**src/rtl/ram_fifo_pkg.sv**
```systemverilog
// Shared constants for the RAM-backed FIFO controller.
// Holds the default word/address widths and the depth and pointer-width
// derivations, so the controller and the RAM instantiation agree on sizes.
package ram_fifo_pkg;

    localparam int DATA_WIDTH_DEF = 8;
    localparam int ADDR_WIDTH_DEF = 8;

    // RAM depth for a given address width.
    function automatic int fifo_depth(input int addr_width);
        return 1 << addr_width;
    endfunction

    // Pointers carry one extra wrap bit above the RAM address.
    function automatic int ptr_width(input int addr_width);
        return addr_width + 1;
    endfunction

endpackage

```
**src/rtl/ram_fifo_ptr.sv**
```systemverilog
// Wrap-bit FIFO pointer.
// The low bits address the RAM; the MSB toggles on every wrap so that
// full and empty can be told apart when the address bits match.
// Ports:
//   clk    - clock, rising edge
//   rst    - asynchronous active-low reset, clears the pointer to 0
//   i_inc  - advance the pointer by one at the next edge
//   o_ptr  - current pointer value
module ram_fifo_ptr #(
    parameter int PTR_WIDTH = 9
) (
    input  logic                 clk,
    input  logic                 rst,
    input  logic                 i_inc,
    output logic [PTR_WIDTH-1:0] o_ptr
);

    logic [PTR_WIDTH-1:0] r_ptr;

    always_ff @(posedge clk or negedge rst) begin
        if (!rst) begin
            r_ptr <= '0;
        end else if (i_inc) begin
            r_ptr <= r_ptr + PTR_WIDTH'(1);
        end
    end

    assign o_ptr = r_ptr;

endmodule

```
**src/rtl/ram_fifo_ctrl.sv**
```systemverilog
// Valid/ready FIFO controller in front of an asynchronous-read RAM.
// Producer words are written straight into the RAM; the RAM is drained
// into a single registered output word for the consumer. Total capacity
// is DEPTH words in RAM plus one in the output register.
// Ports:
//   clk, rst                         - clock, async active-low reset
//   in_data/in_valid/in_ready        - producer stream
//   out_data/out_valid/out_ready     - consumer stream (out_data registered)
//   ram_write/ram_write_addr/ram_data_in - RAM write port
//   ram_read_addr/ram_data_out       - RAM async read port
//   count/full/empty                 - RAM occupancy and status
module ram_fifo_ctrl
    import ram_fifo_pkg::*;
#(
    parameter int DATA_WIDTH = DATA_WIDTH_DEF,
    parameter int ADDR_WIDTH = ADDR_WIDTH_DEF
) (
    input  logic                  clk,
    input  logic                  rst,
    input  logic [DATA_WIDTH-1:0] in_data,
    input  logic                  in_valid,
    output logic                  in_ready,
    output logic [DATA_WIDTH-1:0] out_data,
    output logic                  out_valid,
    input  logic                  out_ready,
    output logic                  ram_write,
    output logic [ADDR_WIDTH-1:0] ram_write_addr,
    output logic [DATA_WIDTH-1:0] ram_data_in,
    output logic [ADDR_WIDTH-1:0] ram_read_addr,
    input  logic [DATA_WIDTH-1:0] ram_data_out,
    output logic [ADDR_WIDTH:0]   count,
    output logic                  full,
    output logic                  empty
);

    localparam int PTR_W = ptr_width(ADDR_WIDTH);
    localparam int DEPTH = fifo_depth(ADDR_WIDTH);
    localparam logic [PTR_W-1:0] DEPTH_P = PTR_W'(DEPTH);

    logic [PTR_W-1:0]      w_wptr;
    logic [PTR_W-1:0]      w_rptr;
    logic [PTR_W-1:0]      w_count;
    logic                  w_full;
    logic                  w_accept;
    logic                  w_load;
    logic                  r_out_valid;
    logic [DATA_WIDTH-1:0] r_out_data;

    ram_fifo_ptr #(.PTR_WIDTH(PTR_W)) u_wptr (
        .clk   (clk),
        .rst   (rst),
        .i_inc (w_accept),
        .o_ptr (w_wptr)
    );

    ram_fifo_ptr #(.PTR_WIDTH(PTR_W)) u_rptr (
        .clk   (clk),
        .rst   (rst),
        .i_inc (w_load),
        .o_ptr (w_rptr)
    );

    // Modulo subtraction; the wrap bit makes DEPTH distinguishable from 0.
    assign w_count = w_wptr - w_rptr;
    assign w_full  = (w_count == DEPTH_P);

    // in_ready depends only on registered pointers and reset, so a pop
    // frees the slot for the following cycle, never the current one.
    assign in_ready = rst && !w_full;
    assign w_accept = in_valid && in_ready;

    // Load from RAM whenever a word is stored and the output register is
    // empty or being consumed. Uses pre-edge rptr/RAM, so a word written
    // this cycle can never be loaded in the same cycle.
    assign w_load = (w_count != '0) && (!r_out_valid || out_ready);

    always_ff @(posedge clk or negedge rst) begin
        if (!rst) begin
            r_out_valid <= 1'b0;
            r_out_data  <= '0;
        end else if (w_load) begin
            r_out_valid <= 1'b1;
            r_out_data  <= ram_data_out;
        end else if (r_out_valid && out_ready) begin
            r_out_valid <= 1'b0;
        end
    end

    assign ram_write      = w_accept;
    assign ram_write_addr = w_wptr[ADDR_WIDTH-1:0];
    assign ram_data_in    = in_data;
    assign ram_read_addr  = w_rptr[ADDR_WIDTH-1:0];

    assign out_valid = r_out_valid;
    assign out_data  = r_out_data;
    assign count     = w_count;
    assign full      = w_full;
    assign empty     = (w_count == '0) && !r_out_valid;

endmodule

```
**config.mk**
```make
export PLATFORM = asap7
export DESIGN_NAME = ram_fifo_ctrl
export DESIGN_NICKNAME = d
export VERILOG_FILES = /design/src/rtl/ram_fifo_pkg.sv /design/src/rtl/ram_fifo_ptr.sv /design/src/rtl/ram_fifo_ctrl.sv
export SDC_FILE = /design/constraint.sdc
export NUM_CORES = 1
export LEC_CHECK = 0
export BUFFER_PORTS_ARGS = -buffer_cell BUFx2_ASAP7_75t_R
export CORE_ASPECT_RATIO = 1.4
export CORE_MARGIN = 1
export CORE_UTILIZATION = 57
export CORNER = TC
export CTS_CLUSTER_SIZE = 10
export DETAILED_ROUTE_END_ITERATION = 6
export GPL_TIMING_DRIVEN = 0
export PLACE_DENSITY = 0.85
export SLEW_MARGIN = 20
export SYNTH_ARGS = -nofsm -noshare
export SYNTH_HDL_FRONTEND = slang
export SYNTH_SLANG_ARGS = --single-unit
```
**constraint.sdc**
```tcl
# times in ps, capacitances in fF
create_clock -name clk -period 840 [get_ports clk]
set_input_delay 0 -clock clk [delete_from_list [all_inputs] [get_ports clk]]
set_output_delay 0 -clock clk [all_outputs]
set_load 2 [all_outputs]
```
==> results of run 1 <==
[metal layers]
layer / GRT usage, % / up-vias / part of all wire [%]
M7: 0 / - / 0
M6: 0 / 0 / 0
M5: 2.74 / 0 / 3.2
M4: 3.06 / 31 / 10
M3: 20.2 / 141 / 54
M2: 17.0 / 1170 / 32
M1: - / 874 / -
[layout by cell type (no fill, tap or decap), types with 2 or more instances in the layout]
| master | instances |
|---|---|
| BUFx2 | 118 |
| DFFASRHQNx1 | 27 |
| TIEHIx1 | 27 |
| INVx1 | 25 |
| XNOR2x2 | 21 |
| NAND2x1 | 13 |
| AND2x2 | 10 |
| OR4x1 | 9 |
| XOR2x2 | 8 |
| OR3x1 | 8 |
| OA21x2 | 8 |
| AND3x1 | 7 |
| OR5x1 | 6 |
| OAI21x1 | 5 |
| OA211x2 | 4 |
| BUFx6f | 3 |
| INVx3 | 3 |
| AO22x1 | 3 |
| INVx2 | 2 |
| AOI22x1 | 2 |
| AO221x1 | 2 |
| MAJx2 | 2 |
| XNOR2x1 | 2 |
| NOR2x1 | 2 |
[cells in the mapped netlist (all sizes together)]
library cell  number
MAJ                2
BUF               33
XNOR2             23
OA21               8
OR5                6
AND3               7
DFFASRHQN         27
AO22               3
AOI221             1
OAI21              5
AO21               1
OR4                9
AND2              10
XOR2               8
OR3                9
FA                 1
OAI22              1
INV               30
OA211              4
TIEHI              1
AOI22              2
NOR2               2
AOI21              1
NAND2             14
NAND3              1
AO221              3
[repair_timing]
action	in CTS	in global routing
endpoints found under the hold margin	36	0
endpoints found under the setup margin	0	0
hold buffers	29	0
[worst paths after layout]
path                                                     to                   startpoint  cells after the start  slack, ps
worst max register to register      out_data[0]$_DFFE_PN0P_  u_rptr.o_ptr[0]$_DFFE_PN0P_                     13        345
worst min-delay path            u_wptr.o_ptr[0]$_DFFE_PN0P_                     in_valid                      4          3
min in group asynchronous       u_wptr.o_ptr[0]$_DFFE_PN0P_                          rst                      4          8
worst max-delay path                out_data[0]$_DFFE_PN0P_  u_rptr.o_ptr[0]$_DFFE_PN0P_                     13        345
worst min register to register  u_wptr.o_ptr[8]$_DFFE_PN0P_  u_wptr.o_ptr[8]$_DFFE_PN0P_                      1         73
max in group asynchronous       u_rptr.o_ptr[4]$_DFFE_PN0P_                          rst                      4        802
[final cells by class]
cell class              instances  area, um^2
fillers                       265        9.75
repair buffers                 86        6.27
well taps                      60        1.75
inverters                      30        1.43
clock inverters                 1      0.0875
tie cells                      27        1.18
multi-input cells             121        14.6
clock buffers                   3       0.219
flip-flops and latches         27        10.2
plain buffers                  33        2.64
[per-stage QoR]
stage | instance area [um^2] | cells | hold WS, ps
CTS | 38.4 | 388 | 2.25
global placement | 35.9 | 355 | 23.5
global route | 38.4 | 388 | 3.63
finish | 38.4 | 388 | 3.35
floorplan | 30.0 | 238 | -21.2
detailed placement | 35.9 | 355 | 24.5
[cells by family (layout without fill, tap and decap cells)]
family,after synthesis,count (layout)
AND/OR/NAND/NOR,58,58
XOR/XNOR,31,31
AO/OA/AOI/OAI,29,29
adder cells (fa/ha/maj),3,3
buffers and inverters,63,153
other,1,27
flip-flops,27,27
[power groups by stage]
stage          sequential [mW]  combinational (mW)  clock, mW
5_1_grt                 0.0651               0.243     0.0173
4_1_cts                 0.0641               0.234     0.0166
3_3_place_gp            0.0650               0.228          0
3_5_place_dp            0.0655               0.230          0
2_1_floorplan           0.0637               0.179          0
6_report                0.0640               0.232     0.0164
[registers in the layout, summed over array words and instances (netlist names)]
register,count
u_wptr.o_ptr,9
u_rptr.o_ptr,9
out_data,8
out_valid,1
[worst max-delay path: stages, from the launching register on]
cell and delay, ps:
DFFASRHQNx1 68, BUFx6f 24, INVx3 10, AND2x2 21
FAx1 29, AO21x1 28, AO22x1 25, XNOR2x2 37
OR5x1 52, OR4x1 49, OAI22x1 42, BUFx2 47
OA21x2 29, BUFx2 18
==> impl_metrics.env, run 1 <==
export IMPL_syn_area_um2=28.9
export IMPL_comb_power_share_pct=74.3
export IMPL_slew_violations=0
export IMPL_rsz0062_at_grt="no"
export IMPL_initial_core_util_pct=60.1
export IMPL_clock_path_buffers=2
export IMPL_tns_ps=0
export IMPL_syn2layout_area_growth_pct=32.7
export IMPL_dp_slack_ps=356
export IMPL_synth_compound_area_share_pct=12.3
export IMPL_synth_fa_ha_area_share_pct=1.61
export IMPL_drtIter0Drc=60
export IMPL_cts_num_sinks=27
export IMPL_post_route_min_period_ps=495
export IMPL_p_int_mw=0.178
export IMPL_hold_viol_final=0
export IMPL_crit_type="reg -> reg"
export IMPL_vdd_ir_drop_max_mv=2.30
export IMPL_end_kind="flop"
export IMPL_p_clk_share_pct=5.2
export IMPL_status="finished clean"
export IMPL_critPathLaunchType="flop"
export IMPL_gp_congestion=0.501
export IMPL_diodes=0
export IMPL_via_count=2216
export IMPL_clock_skew_ps=6.10
export IMPL_power_switching_mw=0.135
export IMPL_fmax_mhz=2020
export IMPL_wire_per_inst_um=1.51
export IMPL_postCtsSetupBuffers=0
export IMPL_arrival_ps=535
export IMPL_clkSlewWorstSetupHoldPaths_ps=47
export IMPL_total_power_mw=0.313
export IMPL_setup_ws_ps=345
export IMPL_hold_class="in -> reg"
export IMPL_wirelength_um=587
export IMPL_synthCells=212
export IMPL_track_usage_pct=8.89
export IMPL_grt_max_degree=28
export IMPL_cts_max_level=1
export IMPL_seqPwrFrac_pct=20.5
export IMPL_cp_max_fo=10
export IMPL_overflow=0
export IMPL_setup_violations=0
export IMPL_netlist_area_leader_share_pct=35.4
export IMPL_worstSkewPairLatency_ps=53
export IMPL_p_sw_share_pct=43.1
export IMPL_wl_m4_um=60
export IMPL_grt_pass1_vias=2180
export IMPL_synth_simple_area_share_pct=19.1
export IMPL_synth_comb_area_leader="simple AND/OR/NAND/NOR gates"
export IMPL_numCtsBuffers=3
export IMPL_ant_nets=0
export IMPL_drc_errors=0
export IMPL_dp_hpwl_um=447
export IMPL_yosysUniqueCellTypes=34
export IMPL_slew_headroom_pct=63.9
export IMPL_synth_area_top_cells="DFFASRHQNx1, XNOR2x2, BUFx2"
export IMPL_io_buffers=57
export IMPL_die_w_um=8.02
export IMPL_ys_seq_area_share_pct=35.4
export IMPL_drt_pre_antenna_iters=3
export IMPL_wl_m3_um=317
export IMPL_core_um2=48.1
export IMPL_final_nets=350
export IMPL_via_per_inst=5.71
export IMPL_yosys_area_top_type="DFFASRHQNx1"
export IMPL_cts_resized=0
export IMPL_cts_root_buffer="BUFx2"
export IMPL_grt_pass1_wl_um=975
export IMPL_drive_above_1_share_pct=56.1
export IMPL_ys_ff_latch=27
export IMPL_rows=30
export IMPL_cts_tree="built"
export IMPL_dieHeight_um=10.4
export IMPL_period_share_pct=58.9
export IMPL_postLayoutCoreUtil_pct=79.7
export IMPL_tightest_slew_ps=115
export IMPL_drt_m2_wl_um=190
export IMPL_synth_xor_area_share_pct=17.3
export IMPL_required_ps=880
export IMPL_ios=66
export IMPL_cap_violations=0
export IMPL_syn_area_per_cell_um2=0.136
export IMPL_leakage_nw=28.1
export IMPL_power_density_mw_per_mm2=8150
export IMPL_die_area_um2=83.6
export IMPL_synth_warnings=1
No activity file was read; power rests on OpenSTA's default activity.
==> inputs of run 2 (changes only) <==
--- a/config.mk
+++ b/config.mk
@@ -5,15 +5,16 @@
 export SDC_FILE = /design/constraint.sdc
 export NUM_CORES = 1
 export LEC_CHECK = 0
+export ABC_AREA = 1
 export BUFFER_PORTS_ARGS = -buffer_cell BUFx2_ASAP7_75t_R
 export CORE_ASPECT_RATIO = 1.4
 export CORE_MARGIN = 1
-export CORE_UTILIZATION = 57
+export CORE_UTILIZATION = 55
 export CORNER = TC
 export CTS_CLUSTER_SIZE = 10
 export DETAILED_ROUTE_END_ITERATION = 6
 export GPL_TIMING_DRIVEN = 0
-export PLACE_DENSITY = 0.85
+export PLACE_DENSITY = 0.81
 export SLEW_MARGIN = 20
 export SYNTH_ARGS = -nofsm -noshare
 export SYNTH_HDL_FRONTEND = slang
==> constraint.sdc (replaced) <==
# times in ps, capacitances in fF
create_clock -name clk -period 520 [get_ports clk]
set_input_delay 0 -clock clk [delete_from_list [all_inputs] [get_ports clk]]
set_output_delay 0 -clock clk [all_outputs]
set_load 2 [all_outputs]
==> run 2 against run 1 <==
Clock skew fell by 0.64 ps. Synthesized cell count rose by 26%. Sequential cell count unchanged. The flow now finishes with violations (hold timing). Combinational power increased by 55%. Register-to-register slack worse by 250 ps. Area after synthesis increased by 17%. Largest cell class unchanged. Highest routed layer unchanged. Total power up 51%. Clock power increased by 56%. Largest power group unchanged. First-iteration DRC count shrank 32%. Sequential power increased by 36%. Global-route usage is 0.93 points lower.
==> impl_metrics.env, run 2 <==
export IMPL_endpoint="ram_write"
export IMPL_worst_r2r_cell_count=16
export IMPL_die_area_um2=97.2
export IMPL_final_nets=406
export IMPL_r2r_start="u_wptr.o_ptr[0]$_DFFE_PN0P_"
export IMPL_ys_top_cells_by_count="NAND2x1, NOR2x1, INVx1"
export IMPL_fmax_mhz=2280
export IMPL_violations="hold timing"
export IMPL_dp_hpwl_um=488
export IMPL_grt_pass1_wl_um=1020
export IMPL_ant_nets=0
export IMPL_die_w_um=8.63
export IMPL_track_usage_pct=7.96
export IMPL_drc_errors=0
export IMPL_io_buffers=56
export IMPL_clock_path_buffers=2
export IMPL_ys_seq_area_share_pct=30.3
export IMPL_synth_ff_type="DFFASRHQNx1"
export IMPL_final_common_cell="BUFx2"
export IMPL_netlist_area_leader_share_pct=30.3
export IMPL_clock_skew_ps=5.47
export IMPL_via_per_inst=5.28
export IMPL_status="finished with violations"
export IMPL_crit_type="reg -> out"
export IMPL_hold_class="in -> async"
export IMPL_initial_core_util_pct=55.9
export IMPL_clkSlewWorstSetupHoldPaths_ps=44
export IMPL_syn_area_um2=33.8
export IMPL_fillers=352
export IMPL_r2r_slack_ps=98
export IMPL_wirelength_um=594
export IMPL_setup_ws_ps=81.6
export IMPL_end_kind="output pin"
export IMPL_grt_pass1_vias=2438
export IMPL_ys_ff_latch=27
export IMPL_core_um2=60.5
export IMPL_gp_congestion=0.523
export IMPL_ios=66
export IMPL_hold_viol_final=6
export IMPL_post_route_min_period_ps=438
export IMPL_period_share_pct=84.3
export IMPL_overflow=0
export IMPL_cp_max_fo=8
export IMPL_setup_violations=0
export IMPL_arrival_ps=438
export IMPL_leakage_nw=32.3
export IMPL_rows=34
export IMPL_slew_headroom_pct=62.3
export IMPL_synth_most_common_cell="NAND2x1"
export IMPL_grt_max_degree=28
export IMPL_required_ps=520
export IMPL_cts_max_level=1
export IMPL_cts_tree="built"
export IMPL_via_count=2386
export IMPL_final_cell_mix="BUFx2, NAND2x1, NOR2x1"
export IMPL_cts_num_sinks=27
export IMPL_diodes=0
export IMPL_rsz0062_at_grt="no"
export IMPL_numCtsBuffers=3
export IMPL_synthArstFlopShare_pct=100
export IMPL_dp_slack_ps=115
export IMPL_vdd_ir_drop_max_mv=2.65
export IMPL_synth_warnings=1
export IMPL_cts_root_buffer="BUFx2"
export IMPL_tightest_slew_ps=121
export IMPL_r2r_end="out_data[0]$_DFFE_PN0P_"
export IMPL_cts_resized=0
export IMPL_hold_buffers=31
export IMPL_tns_ps=0
export IMPL_wire_per_inst_um=1.31
export IMPL_drt_pre_antenna_iters=4
export IMPL_slew_violations=0
export IMPL_syn2layout_area_growth_pct=28.9
export IMPL_cap_violations=0
export IMPL_critPathLaunchType="flop"
export IMPL_yosys_area_top_type="DFFASRHQNx1"
export IMPL_synth_area_top_cells="DFFASRHQNx1, NAND2x1, NOR2x1"
export IMPL_power_density_mw_per_mm2=10900
export IMPL_yosysUniqueCellTypes=28
export IMPL_postCtsSetupBuffers=0
export IMPL_worstSkewPairLatency_ps=51
export IMPL_crit_start="u_wptr.o_ptr[0]$_DFFE_PN0P_"
export IMPL_drtIter0Drc=41
export IMPL_dieHeight_um=11.3
export IMPL_synthCells=267
export IMPL_drive_above_1_share_pct=46.4
export IMPL_syn_area_per_cell_um2=0.127
export IMPL_holdWs_ps=-3.33
==> run 2: layer usage <==
layer  vias to the layer above  track usage, %  wire (um)
M1                         982               -          -
M2                        1242            14.2        183
M3                         130            18.7        324
M4                          32            2.92         57
M5                           0            2.76         28
M6                           0               0          0
M7                           -               0          0
==> run 2: worst max-delay path, stage by stage, from the launching register on <==
cell,delay (ps)
DFFASRHQNx1,68
BUFx6f,26
INVx6,10
NOR2x2,14
FAx1,24
INVx1,21
AOI21x1,19
OAI21x1,16
OAI21x1,18
AO21x1,22
XNOR2x2,47
OAI21x1,51
NOR2x1,21
BUFx2,26
==> run 2: layout make-up <==
cell class	count	area, um^2	share of cell area, %
inverters	43	2.27	5.22
well taps	68	1.98	4.55
plain buffers	33	2.80	6.43
tie cells	27	1.18	2.71
multi-input cells	163	18.4	42.4
repair buffers	87	6.34	14.6
flip-flops and latches	27	10.2	23.5
clock buffers	4	0.292	0.670
==> run 2: how the worst min path moves through the flow <==
| stage | end | slack, ps |
|---|---|---|
| 2_1_floorplan | out_data[0]$_DFFE_PN0P_ | -21 |
| 3_3_place_gp | out_data[6]$_DFFE_PN0P_ | 25 |
| 3_5_place_dp | out_data[3]$_DFFE_PN0P_ | 26 |
| 4_1_cts | u_wptr.o_ptr[8]$_DFFE_PN0P_ | 0.3 |
| 5_1_grt | u_wptr.o_ptr[8]$_DFFE_PN0P_ | 0.06 |
| 6_report | u_wptr.o_ptr[7]$_DFFE_PN0P_ | -3 |
==> run 2: per-stage QoR <==
step                      hold WS [ps]  cells  utilization, %  cell area, um^2  power [mW]
after global routing            0.0624    452            72.0             43.6       0.494
after CTS                        0.337    452            72.0             43.6       0.477
final                            -3.33    452            72.0             43.6       0.473
after detailed placement          25.7    417            67.8             41.0       0.448
after floorplan                  -21.2    293               -             34.9       0.379
after global placement            24.9    417            67.8             41.0       0.444
==> run 2: power by group <==
part	switching (mW)	internal (mW)	total (mW)
Sequential	0.0176	0.0693	0.0868
Clock	0.0177	0.00790	0.0256
Combinational	0.199	0.161	0.360
Total	0.234	0.238	0.473
==> run 2: cell families after synthesis <==
family,after synthesis,share of synthesized area (%)
AO/OA/AOI/OAI,42,14.4
XOR/XNOR,23,11.0
adder cells (fa/ha/maj),2,0.992
buffers and inverters,76,15.0
flip-flops,27,30.3
other,1,0.129
AND/OR/NAND/NOR,96,28.2
